==> src/rtl/breadboard_sweep_ctrl_if.sv <==
// Host/breadboard bundle for the sweep controller: sweep control, breadboard drive/sense, result readback.
interface breadboard_sweep_ctrl_if;
  logic       start;
  logic       abort;
  logic       busy;
  logic       done;
  logic [3:0] idx;
  logic       w;
  logic       x;
  logic       y;
  logic       z;
  logic       f4;
  logic       f5;
  logic       f6;
  logic [3:0] rd_addr;
  logic [2:0] rd_data;
  logic       rd_valid;
  logic [4:0] mismatch_cnt;
  logic       fail_valid;
  logic [3:0] first_fail;

  modport slave (
    input  start, abort, f4, f5, f6, rd_addr,
    output busy, done, idx, w, x, y, z, rd_data, rd_valid,
           mismatch_cnt, fail_valid, first_fail
  );

  modport master (
    output start, abort, f4, f5, f6, rd_addr,
    input  busy, done, idx, w, x, y, z, rd_data, rd_valid,
           mismatch_cnt, fail_valid, first_fail
  );
endinterface

==> src/rtl/breadboard_sweep_ctrl.sv <==
// Steps the breadboard through a code range, captures f4/f5/f6 per code and optionally scores them.
// Optional golden compare: define BREADBOARD_SWEEP_GOLDEN_CHECK_EN.
module breadboard_sweep_ctrl #(
  parameter int unsigned SETTLE_CYCLES = 4,
  parameter int unsigned START_CODE    = 0,
  parameter int unsigned END_CODE      = 15
) (
  input logic                    clk,
  input logic                    rst_n,
  breadboard_sweep_ctrl_if.slave bus
);

  localparam int unsigned CODE_W = 4;
  localparam int unsigned CNT_W  = 5;
  localparam int unsigned DATA_W = 3;
  localparam int unsigned DEPTH  = 16;

  localparam logic [CODE_W-1:0] START_L  = CODE_W'(START_CODE);
  localparam logic [CODE_W-1:0] END_L    = CODE_W'(END_CODE);
  localparam logic [CODE_W-1:0] SETTLE_L = CODE_W'(SETTLE_CYCLES);

  localparam logic [2:0] ST_IDLE   = 3'd0;
  localparam logic [2:0] ST_DRIVE  = 3'd1;
  localparam logic [2:0] ST_SETTLE = 3'd2;
  localparam logic [2:0] ST_SAMPLE = 3'd3;
  localparam logic [2:0] ST_DONE   = 3'd4;

  logic [2:0]                    state_q, state_d;
  logic [CODE_W-1:0]             idx_q, idx_d;
  logic [CODE_W-1:0]             drv_q, drv_d;
  logic [CODE_W-1:0]             settle_q, settle_d;
  logic                          busy_q, busy_d;
  logic                          done_q, done_d;
  logic [DEPTH-1:0]              valid_q, valid_d;
  logic [DEPTH-1:0][DATA_W-1:0]  tbl_q, tbl_d;
  logic [CNT_W-1:0]              cnt_q, cnt_d;
  logic                          fv_q, fv_d;
  logic [CODE_W-1:0]             ff_q, ff_d;
  logic [DATA_W-1:0]             sample_c;

  assign sample_c = {bus.f6, bus.f5, bus.f4};

`ifdef BREADBOARD_SWEEP_GOLDEN_CHECK_EN
  // Expected {f6,f5,f4} of a healthy breadboard for code {w,x,y,z}.
  function automatic logic [DATA_W-1:0] golden(input logic [CODE_W-1:0] c);
    logic w, x, y, z, f4, f5, f6;
    {w, x, y, z} = c;
    f4 = y & z;
    f5 = (~y & ~z) | (~w & ~x);
    f6 = (~w & ~x & z) | (~w & ~x & y) | (x & ~y & z) | (w & ~x & ~y & ~z);
    return {f6, f5, f4};
  endfunction
`endif

  // Next-state and datapath; abort freezes everything except the state.
  always_comb begin
    state_d  = state_q;
    idx_d    = idx_q;
    drv_d    = drv_q;
    settle_d = settle_q;
    valid_d  = valid_q;
    tbl_d    = tbl_q;
    cnt_d    = cnt_q;
    fv_d     = fv_q;
    ff_d     = ff_q;

    if (bus.abort && (state_q != ST_IDLE)) begin
      state_d = ST_IDLE;
    end else begin
      case (state_q)
        ST_IDLE: begin
          if (bus.start) begin
            idx_d   = START_L;
            valid_d = '0;
            cnt_d   = '0;
            fv_d    = 1'b0;
            ff_d    = '0;
            state_d = ST_DRIVE;
          end
        end
        ST_DRIVE: begin
          drv_d    = idx_q;
          settle_d = SETTLE_L;
          state_d  = (SETTLE_CYCLES > 0) ? ST_SETTLE : ST_SAMPLE;
        end
        ST_SETTLE: begin
          settle_d = settle_q - CODE_W'(1);
          if (settle_q == CODE_W'(1)) state_d = ST_SAMPLE;
        end
        ST_SAMPLE: begin
          tbl_d[idx_q]   = sample_c;
          valid_d[idx_q] = 1'b1;
`ifdef BREADBOARD_SWEEP_GOLDEN_CHECK_EN
          if (sample_c != golden(idx_q)) begin
            cnt_d = cnt_q + CNT_W'(1);
            if (!fv_q) begin
              fv_d = 1'b1;
              ff_d = idx_q;
            end
          end
`endif
          if (idx_q == END_L) begin
            state_d = ST_DONE;
          end else begin
            idx_d   = idx_q + CODE_W'(1);
            state_d = ST_DRIVE;
          end
        end
        ST_DONE: state_d = ST_IDLE;
        default: state_d = ST_IDLE;
      endcase
    end

    busy_d = (state_d != ST_IDLE);
    done_d = (state_d == ST_DONE);
  end

  always_ff @(posedge clk or negedge rst_n) begin
    if (!rst_n) begin
      state_q  <= ST_IDLE;
      idx_q    <= '0;
      drv_q    <= '0;
      settle_q <= '0;
      busy_q   <= 1'b0;
      done_q   <= 1'b0;
      valid_q  <= '0;
      tbl_q    <= '0;
      cnt_q    <= '0;
      fv_q     <= 1'b0;
      ff_q     <= '0;
    end else begin
      state_q  <= state_d;
      idx_q    <= idx_d;
      drv_q    <= drv_d;
      settle_q <= settle_d;
      busy_q   <= busy_d;
      done_q   <= done_d;
      valid_q  <= valid_d;
      tbl_q    <= tbl_d;
      cnt_q    <= cnt_d;
      fv_q     <= fv_d;
      ff_q     <= ff_d;
    end
  end

  assign {bus.w, bus.x, bus.y, bus.z} = drv_q;
  assign bus.idx          = idx_q;
  assign bus.busy         = busy_q;
  assign bus.done         = done_q;
  assign bus.rd_data      = tbl_q[bus.rd_addr];
  assign bus.rd_valid     = valid_q[bus.rd_addr];
  assign bus.mismatch_cnt = cnt_q;
  assign bus.fail_valid   = fv_q;
  assign bus.first_fail   = ff_q;

endmodule
==> src/flat_wrapper.sv <==
// flat-port wrapper written by rule: the top's interface ports become plain ports
module breadboard_sweep_ctrl_flat 
#(
  parameter int unsigned SETTLE_CYCLES = 4,
  parameter int unsigned START_CODE    = 0,
  parameter int unsigned END_CODE      = 15
)
  (clk, rst_n, bus_start, bus_abort, bus_f4, bus_f5, bus_f6, bus_rd_addr, bus_busy, bus_done, bus_idx, bus_w, bus_x, bus_y, bus_z, bus_rd_data, bus_rd_valid, bus_mismatch_cnt, bus_fail_valid, bus_first_fail);
  breadboard_sweep_ctrl_if bus_i ();
  input logic clk;
  input logic rst_n;
  input wire logic [$bits(bus_i.start)-1:0] bus_start;
  input wire logic [$bits(bus_i.abort)-1:0] bus_abort;
  input wire logic [$bits(bus_i.f4)-1:0] bus_f4;
  input wire logic [$bits(bus_i.f5)-1:0] bus_f5;
  input wire logic [$bits(bus_i.f6)-1:0] bus_f6;
  input wire logic [$bits(bus_i.rd_addr)-1:0] bus_rd_addr;
  output wire logic [$bits(bus_i.busy)-1:0] bus_busy;
  output wire logic [$bits(bus_i.done)-1:0] bus_done;
  output wire logic [$bits(bus_i.idx)-1:0] bus_idx;
  output wire logic [$bits(bus_i.w)-1:0] bus_w;
  output wire logic [$bits(bus_i.x)-1:0] bus_x;
  output wire logic [$bits(bus_i.y)-1:0] bus_y;
  output wire logic [$bits(bus_i.z)-1:0] bus_z;
  output wire logic [$bits(bus_i.rd_data)-1:0] bus_rd_data;
  output wire logic [$bits(bus_i.rd_valid)-1:0] bus_rd_valid;
  output wire logic [$bits(bus_i.mismatch_cnt)-1:0] bus_mismatch_cnt;
  output wire logic [$bits(bus_i.fail_valid)-1:0] bus_fail_valid;
  output wire logic [$bits(bus_i.first_fail)-1:0] bus_first_fail;
  assign bus_i.start = bus_start;
  assign bus_i.abort = bus_abort;
  assign bus_i.f4 = bus_f4;
  assign bus_i.f5 = bus_f5;
  assign bus_i.f6 = bus_f6;
  assign bus_i.rd_addr = bus_rd_addr;
  assign bus_busy = bus_i.busy;
  assign bus_done = bus_i.done;
  assign bus_idx = bus_i.idx;
  assign bus_w = bus_i.w;
  assign bus_x = bus_i.x;
  assign bus_y = bus_i.y;
  assign bus_z = bus_i.z;
  assign bus_rd_data = bus_i.rd_data;
  assign bus_rd_valid = bus_i.rd_valid;
  assign bus_mismatch_cnt = bus_i.mismatch_cnt;
  assign bus_fail_valid = bus_i.fail_valid;
  assign bus_first_fail = bus_i.first_fail;
  breadboard_sweep_ctrl #(.SETTLE_CYCLES(SETTLE_CYCLES), .START_CODE(START_CODE), .END_CODE(END_CODE)) u_core (.clk(clk), .rst_n(rst_n), .bus(bus_i));
endmodule
==> config.mk <==
export PLATFORM = asap7
export DESIGN_NAME = breadboard_sweep_ctrl_flat
export DESIGN_NICKNAME = d
export VERILOG_FILES = /design/src/rtl/breadboard_sweep_ctrl_if.sv /design/src/rtl/breadboard_sweep_ctrl.sv /design/src/flat_wrapper.sv
export SDC_FILE = /design/constraint.sdc
export NUM_CORES = 1
export LEC_CHECK = 0
export ABC_AREA = 1
export BUFFER_PORTS_ARGS = -buffer_cell BUFx2_ASAP7_75t_R
export CAP_MARGIN = 20
export CORE_MARGIN = 2.5
export CORE_UTILIZATION = 40
export CORNER = BC
export CTS_BUF_LIST = BUFx4_ASAP7_75t_R BUFx8_ASAP7_75t_R BUFx16f_ASAP7_75t_R
export DETAILED_ROUTE_END_ITERATION = 10
export HOLD_SLACK_MARGIN = 3.0
export SLEW_MARGIN = 20
export SYNTH_ARGS = -nofsm -noshare
export SYNTH_HDL_FRONTEND = slang
export SYNTH_SLANG_ARGS = --single-unit
==> constraint.sdc <==
# times in ps, capacitances in fF
create_clock -name clk -period 285 [get_ports clk]
set_clock_uncertainty 5 [all_clocks]
set_input_delay 85.5 -clock clk [delete_from_list [all_inputs] [get_ports clk]]
set_output_delay 85.5 -clock clk [all_outputs]
set_load 0.5 [all_outputs]
==> results.toml, run 1 <==
[route]
wire_per_inst_um = 2.10
dr_total_vias = 4941
drt-total-wl_mm = 1.55
drt_iter0_drc = 101
vias_per_cell = 6.68
drcViolationCount = 0
drt_pre_antenna_iters = 3
drtAntennaViolNets = 0

[critical_path]
worstSetupStartpointType = "primary input"
critPathKind = "primary input to primary output"
critPathMaxFanout = 8
cp.arrival_ps = 194
critPathTopFamily = "buffers and inverters"
crit_buf_inv = 4
crit_required_ps = 195
crit_chain = "BUFx12f > INVx8 > BUFx12f > AOI21x1 > AOI21x1 > OAI21x1 > NAND2x1 > NAND2x1 > BUFx3"
slowest_stage = "NAND2x1"
cpPeakStageDelay_ps = 14
cp-end-kind = "primary output"

[cts]
post-cts-setup-buffers = 0
numCtsBuffers = 9
ctsRootBufferMaster = "BUFx4"
cts.path.max_buffers = 2
worstSkewPairLatency_ps = 49
h-tree-depth = 3
tritoncts = "done"
clock-sinks = 80
clkSlewWorstSetupHoldPaths_ps = 17

[synth]
ys_seq_elements = 80
synth_cell_types = 30
syn_inst = 535
seq_area_frac_synth = 0.417
yosysWarnings = 1
syn_avg_cell_area_um2 = 0.136
netlist_area_um2 = 72.7

[timing]
rsz0062_at_grt = "true"
setup_tns_ps = 0
worst_slew_pin_slew_ps = 121
setup_viol = 0
layout_min_cycle_time_ps = 285
finalHoldViolations = 0
fmax_mhz = 3510
timing.hold.ws_ps = 33.9
setup_slack_ps = 0.412
finalCritPeriodShare = 0.999
relSlewSlack = 0.621
final_max_slew_viol_count = 0

[grt]
overflow = 0
track_usage = 0.0566
grt_start_max_net_pins = 41
grt_pass1_vias = 4454
grt_pass1_wl_mm = 2.47

[die]
die_y_um = 18.5
num_rows = 49
pin_count = 35
die_area_um2 = 341
coreArea_um2 = 177
start_util = 0.410
die_w_um = 18.5

[place]
pre_cts_ws_ps = -10.7
dpl.hpwl_mm = 1.15
dpl.cell_count = 722
routabilityCongestion = 0.547
io_buffer_count = 24

[power_and_ir_drop]
leakage_nw = 41.4
ir_worst_vdd_uv = 3420
cellPowerDensity_nw_per_um2 = 12700

[hold_path]
hold_class = "register to register"

[finish]
finalNetCount = 649
n_antenna_cell = 0
fillCellCount = 919
layout-drive-gt1-share = 0.207
instances_no_fill = 740
area_delta_synth_final_pct = 13.8

[job]
timing.max_cap.violations = 0

[run_status]
status = "finished clean"
==> metrics by stage <==
stage                     total power (W)   util  cell area, µm²
after detailed placement         0.000788  0.451            79.9
final                             0.00105  0.467            82.7
after global routing              0.00109  0.467            82.7
after floorplan                  0.000746      -            76.5
after CTS                         0.00105  0.464            82.1
after global placement           0.000783  0.451            79.9
==> logic make-up (layout without fill, tap and decap cells) <==
| group | count (synthesis) | count (layout) | share of synthesized area |
|---|---|---|---|
| XOR/XNOR | 4 | 4 | 0.00883 |
| buffers and inverters | 93 | 112 | 0.0785 |
| AND/OR/NAND/NOR | 204 | 204 | 0.263 |
| flip-flops | 80 | 80 | 0.417 |
| AO/OA/AOI/OAI | 152 | 152 | 0.231 |
| other | 2 | 90 | 0.00120 |
==> flip-flops by register name (all words and copies together), names as in the netlist <==
register         cells
u_core.drv_q         4
u_core.valid_q      16
u_core.bus.busy      1
u_core.bus.done      1
u_core.state_q       2
u_core.tbl_q        48
u_core.settle_q      4
u_core.bus.idx       4
==> Yosys cell counts, drive strengths merged <==
cell type  instances  area [µm²]
BUF               41        3.30
OR5                1       0.117
DFFASRHQN         80        30.3
OAI21             45        5.25
NAND2             86        7.87
AND2              17        1.49
AO21              20        1.75
NOR2              61        5.51
AOI21             61        7.12
OR4                6       0.612
OA21              26        2.65
XNOR2              2       0.321
INV               52        2.41
NOR3               1       0.160
AND3              25        2.19
TIELO              1      0.0437
AND4               1       0.102
TIEHI              1      0.0437
OR2                2       0.175
XOR2               2       0.321
NAND3              4       0.904
==> metal layers <==
layer / part of all wire / wire length [µm] / GRT usage / up-vias
M2: 0.41 / 643 / 0.136 / 2832
M1: - / - / - / 1825
M7: 0 / 0 / 0 / -
M5: 0.021 / 33 / 0.0117 / 0
M3: 0.46 / 719 / 0.104 / 262
M4: 0.099 / 154 / 0.0243 / 22
M6: 0 / 0 / 0 / 0
==> power by group <==
group	switching (W)	internal, W	leakage [nW]
combinational	0.000237	0.000127	31.0
clock	0.000145	0.000120	1.20
sequential	0.0000472	0.000371	9.21
==> final cells by class <==
cell class	count	area [µm²]	area share
clock buffer	12	1.37	0.0166
timing repair buffer	45	4.68	0.0566
tap	98	2.86	0.0346
clock inverter	3	0.204	0.00247
tie	90	3.94	0.0476
sequential	80	30.3	0.367
multi-input combinational	360	36.8	0.445
inverter	52	2.52	0.0305
==> placed cells by master, fill, tap and decap left out, types with 2 or more instances in the layout <==
master	n
OR4x1	6
BUFx6f	8
NOR2x2	7
INVx1	43
XOR2x2	2
INVx2	8
BUFx12f	3
XNOR2x2	2
TIEHIx1	80
INVx3	2
BUFx8	2
NAND3x2	2
BUFx4	10
TIELOx1	10
OAI21x1	45
BUFx2	21
OA21x2	26
AO21x1	20
NAND3x1	2
AND3x1	25
BUFx3	11
NAND2x2	6
AND2x2	17
BUFx4f	2
NAND2x1	80
AOI21x1	61
OR2x2	2
DFFASRHQNx1	80
NOR2x1	54
==> timing repair <==
item,4_1_cts,5_1_grt
gates cloned,2,1
hold buffers,0,0
resized for setup,16,11
pin swaps,8,7
setup endpoints to repair,4,4
==> path summary, 6_finish.rpt <==
kind,start,to,slack (ps),cells past startpoint
max,bus_rd_addr[0],bus_rd_data[2],0.4,9
min,u_core.valid_q[2],u_core.valid_q[2],34,1
max reg2reg,u_core.state_q[0],u_core.tbl_q[6],53,7
min reg2reg,u_core.valid_q[2],u_core.valid_q[2],34,1
max in group asynchronous,rst_n,u_core.tbl_q[18],157,2
min in group asynchronous,rst_n,u_core.tbl_q[37],46,1
==> worst reg2reg max path: stages (launching register included) <==
cell	delay, ps
DFFASRHQNx1	56
INVx1	15
NAND2x1	13
NOR3x1	12
BUFx6f	21
NAND2x2	72
NAND2x1	16
OAI21x1	7
No activity file was read; power rests on OpenSTA's default activity.
==> run 2: changes to the inputs <==
==> constraint.sdc (replaced) <==
# times in ps, capacitances in fF
create_clock -name clk -period 285 [get_ports clk]
set_clock_uncertainty 5 [all_clocks]
set_input_delay 14.25 -clock clk [delete_from_list [all_inputs] [get_ports clk]]
set_output_delay 14.25 -clock clk [all_outputs]
set_load 0.5 [all_outputs]
==> results.toml, run 2 (synthesized netlist as in run 1, its figures left out) <==
[critical_path]
crit_chain = "INVx1 > NAND2x1 > NOR3x1 > BUFx6f > NAND2x2 > NAND2x1 > OAI21x1"
cpMostUsedCell = "NAND2x1"
reg2reg_slack_ps = 70
crit_required_ps = 313
critPathKind = "register to register"
slowest_stage = "DFFASRHQNx1"
crit_buf_inv = 2
cpPeakStageDelay_ps = 56
critPathTopFamily = "simple AND/OR/NAND/NOR gates"
critPathMaxFanout = 18
cp.arrival_ps = 243
worstSetupStartpointType = "register"
cp-end-kind = "register"

[die]
die_w_um = 18.5
die_y_um = 18.5
start_util = 0.410
die_area_um2 = 341
coreArea_um2 = 177
pin_count = 35
num_rows = 49

[route]
wire_per_inst_um = 2.06
drtAntennaViolNets = 0
drcViolationCount = 0
dr_total_vias = 4842
wl_m4_um = 134
vias_per_cell = 6.50
m3WireLength_um = 742
drt_iter0_drc = 75
wl_m2_um = 629
drt_pre_antenna_iters = 4
drt-total-wl_mm = 1.54

[finish]
post-route-util = 0.459
fillCellCount = 944
n_antenna_cell = 0
seqCellArea_um2 = 30.3
reg_top3 = "u_core.tbl_q (48), u_core.valid_q (16)"
largest_reg_flops = 48
finalNetCount = 654
multiInputGateArea_um2 = 36.5
area_delta_synth_final_pct = 12.0
top_register = "u_core.tbl_q"
layout_common_cells = "NAND2x1 (80), DFFASRHQNx1 (80), TIEHIx1 (80)"
layout-drive-gt1-share = 0.204

[power_and_ir_drop]
power.switching_w = 0.000429
cellPowerDensity_nw_per_um2 = 12600
p_clk_frac = 0.238
power_frac_comb = 0.362
p_int_w = 0.000592
ir_worst_vdd_uv = 3380
leakage_nw = 40.0
switching_share = 0.420
seqPwrFrac = 0.401

[timing]
setup_viol = 0
timing.hold.ws_ps = 3.81
final_max_slew_viol_count = 0
layout_min_cycle_time_ps = 215
finalHoldViolations = 0
worst_slew_pin_slew_ps = 125
fmax_mhz = 4650
rsz0062_at_grt = "false"
setup_tns_ps = 0
setup_slack_ps = 70.0
finalCritPeriodShare = 0.755
relSlewSlack = 0.608

[cts]
numCtsBuffers = 9
tritoncts = "done"
ctsRootBufferMaster = "BUFx4"
clock-sinks = 80
cts.path.max_buffers = 2
post-cts-setup-buffers = 0
clkSlewWorstSetupHoldPaths_ps = 19
h-tree-depth = 3
worstSkewPairLatency_ps = 48

[grt]
grt_start_max_net_pins = 51
grt_pass1_vias = 4502
track_usage = 0.0560
overflow = 0
grt_pass1_wl_mm = 2.45

[run_status]
status = "finished clean"

[place]
pre_cts_ws_ps = 76.9
dpl.hpwl_mm = 1.12
io_buffer_count = 24
routabilityCongestion = 0.550

[job]
timing.max_cap.violations = 0

[hold_path]
hold_class = "primary input to register"
-- run 2: cell count changes in the layout (fill, tap and decap cells not counted), sizes merged --
cell and delta:
BUF +4, INV +1
-- run 2: final timing paths --
check / startpoint / end / cells after the start
setup reg to reg: u_core.state_q[0] / u_core.tbl_q[7] / 7
hold / removal: bus_abort / u_core.tbl_q[27] / 4
setup / recovery: u_core.state_q[0] / u_core.tbl_q[7] / 7
min in group asynchronous: rst_n / u_core.tbl_q[32] / 5
hold reg to reg: u_core.valid_q[2] / u_core.valid_q[2] / 1
max in group asynchronous: rst_n / u_core.drv_q[0] / 5
-- run 2: layout make-up --
cell class                 count  share of cell area
clock buffer                  11              0.0138
clock inverter                 4             0.00323
inverter                      52              0.0296
multi-input combinational    360               0.449
sequential                    80               0.373
tap                           98              0.0351
tie                           90              0.0484
timing repair buffer          50              0.0479
-- run 2: what timing repair did --
item | 4_1_cts | 5_1_grt
hold buffers | 16 | 1
hold endpoints to repair | 43 | 5
gates resized for setup | 0 | 0
-- run 2: power groups by stage --
stage               clock network (W)  registers, W  logic (W)
floorplan                           0      0.000409   0.000337
global placement                    0      0.000418   0.000364
detailed placement                  0      0.000419   0.000366
CTS                          0.000245      0.000409   0.000371
global route                 0.000258      0.000411   0.000390
finish                       0.000243      0.000409   0.000369
-- run 2: worst reg2reg max path, stage delays in order (launching register included) --
cell and delay (ps):
DFFASRHQNx1 56, INVx1 14, NAND2x1 13, NOR3x1 32
BUFx6f 31, NAND2x2 29, NAND2x1 13, OAI21x1 7
-- run 2: stage by stage --
stage | power (W) | instance area (µm²) | std cells
floorplan | 0.000746 | 76.5 | 623
global placement | 0.000782 | 78.7 | 713
detailed placement | 0.000786 | 78.7 | 713
CTS | 0.00103 | 81.3 | 744
global route | 0.00106 | 81.3 | 745
finish | 0.00102 | 81.3 | 745
-- run 2: metal layers --
layer | track usage | vias to the layer above | part of all wire
M7 | 0 | - | 0
M6 | 0 | 0 | 0
M5 | 0.0144 | 0 | 0.020
M4 | 0.0174 | 29 | 0.087
M3 | 0.108 | 214 | 0.48
M2 | 0.133 | 2764 | 0.41
M1 | - | 1835 | -
==> run 3: changes to the inputs <==
--- a/config.mk
+++ b/config.mk
@@ -5,7 +5,7 @@
 export SDC_FILE = /design/constraint.sdc
 export NUM_CORES = 1
 export LEC_CHECK = 0
-export ABC_AREA = 1
+export ABC_AREA = 0
 export BUFFER_PORTS_ARGS = -buffer_cell BUFx2_ASAP7_75t_R
 export CAP_MARGIN = 20
 export CORE_MARGIN = 2.5
==> constraint.sdc (replaced) <==
# times in ps, capacitances in fF
create_clock -name clk -period 180 [get_ports clk]
set_clock_uncertainty 5 [all_clocks]
set_input_delay 9 -clock clk [delete_from_list [all_inputs] [get_ports clk]]
set_output_delay 9 -clock clk [all_outputs]
set_load 0.5 [all_outputs]
==> results.toml, run 3 <==
[critical_path]
cp.arrival_ps = 188
rr_startpoint = "u_core.state_q[0]"
path_depth = 5
critPathKind = "register to primary output"
worstSetupStartpointType = "register"
crit_chain = "NAND2x1 > OA211x2 > OA33x2 > AND2x4 > BUFx6f"
reg2reg_slack_ps = 1
crit_required_ps = 166
rr_worst_depth = 5
crit_buf_inv = 1
reg2reg_to = "u_core.settle_q[3]"
cp-end-kind = "primary output"
critPathMaxFanout = 2
critPathTopFamily = "compound AO/OA/AOI/OAI gates"
cpPeakStageDelay_ps = 50
slowest_stage = "DFFASRHQNx1"

[cts]
ctsRootBufferMaster = "BUFx4"
numCtsBuffers = 9
clock-sinks = 80
clkSlewWorstSetupHoldPaths_ps = 20
worstSkewPairLatency_ps = 48
cts.path.max_buffers = 2
h-tree-depth = 3
tritoncts = "done"

[timing]
layout_min_cycle_time_ps = 202
relSlewSlack = 0.757
fmax_mhz = 4940
setup_viol = 4
setup_slack_ps = -22.3
worst_slew_pin_slew_ps = 77.8
final_max_slew_viol_count = 0
finalHoldViolations = 0
finalCritPeriodShare = 1.12
setup_tns_ps = -78.1
rsz0062_at_grt = "true"

[route]
drtAntennaViolNets = 0
drcViolationCount = 0
dr_total_vias = 4747
vias_per_cell = 6.78
wire_per_inst_um = 2.06
drt_pre_antenna_iters = 4
drt_iter0_drc = 139
drt-total-wl_mm = 1.44

[synth]
ys.flop_type = "DFFASRHQNx1"
syn_avg_cell_area_um2 = 0.140
synth.most_common_cell = "DFFASRHQNx1"
synth_top_cell_area_share = 0.476
netlist_area_um2 = 63.8
syn_inst = 454
synth_top_cell_by_area = "DFFASRHQNx1"
seq_area_frac_synth = 0.476
async_flop_share = 1.00
synth_commonest_cells = "DFFASRHQNx1 (80), INVx1 (66), NAND2x1 (47)"
ys_seq_elements = 80
yosysWarnings = 1
synth_cell_types = 33
synth_area_leaders = "DFFASRHQNx1 (48%), NAND2x1 (6.4%), OA211x2 (6.0%)"

[grt]
grt_pass1_vias = 4132
grt_pass1_wl_mm = 2.23
grt_start_max_net_pins = 35
track_usage = 0.0573
overflow = 0

[place]
dpl.hpwl_um = 994
routabilityCongestion = 0.542
dpl.cell_count = 652
io_buffer_count = 24

[hold_path]
hold_class = "primary input to asynchronous set/reset pin"

[finish]
seqCellArea_um2 = 30.3
layout-drive-gt1-share = 0.329
multiInputGateArea_um2 = 27.8
layout_common_cells = "DFFASRHQNx1 (80), TIEHIx1 (80), INVx1 (66)"
fillCellCount = 829
top_register = "u_core.tbl_q"
reg_top3 = "u_core.tbl_q (48), u_core.valid_q (16)"
finalNetCount = 614
largest_reg_flops = 48
n_antenna_cell = 0
area_delta_synth_final_pct = 21.3
instances_no_fill = 700

[power_and_ir_drop]
leakage_nw = 42.5
cellPowerDensity_nw_per_um2 = 21000
ir_worst_vdd_uv = 6150

[run_status]
failed_checks = "negative setup slack"
status = "finished, violations left"

[die]
coreArea_um2 = 156
die_area_um2 = 311
die_w_um = 17.6
die_y_um = 17.6
start_util = 0.408
num_rows = 46
pin_count = 35

[job]
timing.max_cap.violations = 0
-- run 3: cell count changes after synthesis, moves of 21 or more --
cell,change
AO21x1,+23
OA211x2,+33
NOR2x1,-50
AOI21x1,-35
INVx1,+21
NAND2x1,-33
OAI21x1,-44
-- run 3: kinds of logic after synthesis --
family / share of synthesized area
AOI/OAI and AO/OA: 0.223
xor gates and xnor gates: 0.00755
buffers and inverters: 0.0976
DFF: 0.476
other: 0.00137
and+or+nand+nor: 0.194
-- run 3: metal layers --
layer | GRT usage | vias to the layer above | wire (µm)
M4 | 0.0185 | 31 | 157
M2 | 0.139 | 2692 | 579
M7 | 0 | - | 0
M3 | 0.106 | 297 | 670
M5 | 0.0160 | 0 | 32
M6 | 0 | 0 | 0
M1 | - | 1727 | -
-- run 3: worst max-delay path by stage --
| stage | startpoint | end | slack (ps) |
|---|---|---|---|
| after floorplan | u_core.bus.idx[1] | u_core.tbl_q[45] | -4 |
| after global placement | u_core.bus.idx[0] | u_core.bus.idx[2] | -0.09 |
| after detailed placement | u_core.bus.idx[0] | u_core.bus.idx[2] | -3 |
| after CTS | u_core.valid_q[7] | bus_rd_valid | -23 |
| after global routing | u_core.valid_q[7] | bus_rd_valid | -28 |
| final | u_core.valid_q[7] | bus_rd_valid | -22 |
-- run 3: worst reg2reg max path, stage by stage (launching register included) --
cell         delay, ps
DFFASRHQNx1         51
BUFx3               22
XOR2x2              28
AND5x1              31
XOR2x2              21
NOR2x1               7
-- run 3: per-stage QoR --
stage | utilization | total power, W | cell area [µm²] | worst slack [ps] | hold slack (ps)
detailed placement | 0.462 | 0.00117 | 72.2 | -2.97 | 18.1
CTS | 0.493 | 0.00163 | 77.0 | -22.8 | 4.90
finish | 0.495 | 0.00163 | 77.3 | -22.3 | 2.86
floorplan | - | 0.00104 | 67.6 | -3.93 | -12.9
global placement | 0.462 | 0.00117 | 72.2 | -0.0860 | 18.1
global route | 0.495 | 0.00169 | 77.3 | -27.8 | 5.24
-- run 3: what timing repair did --
action                                  4_1_cts  5_1_grt
hold endpoints to repair                     96        0
setup buffers                                12        0
cloned                                        1        0
pin swaps                                     7        6
endpoints found under the setup margin       21       29
hold buffers                                 19        0
resized for setup                            11        5
-- run 3: power by group --
part,internal [W],switching (W)
Combinational,0.000283,0.000282
Clock,0.000195,0.000241
Sequential,0.000575,0.0000506
-- run 3: final cells by class --
| class | count | area share |
|---|---|---|
| Sequential cell | 80 | 0.392 |
| Multi-Input combinational cell | 268 | 0.359 |
| Timing Repair Buffer | 88 | 0.104 |
| Tie cell | 90 | 0.0509 |
| Inverter | 66 | 0.0373 |
| Tap cell | 92 | 0.0347 |
| Clock buffer | 12 | 0.0177 |
| Clock inverter | 4 | 0.00415 |
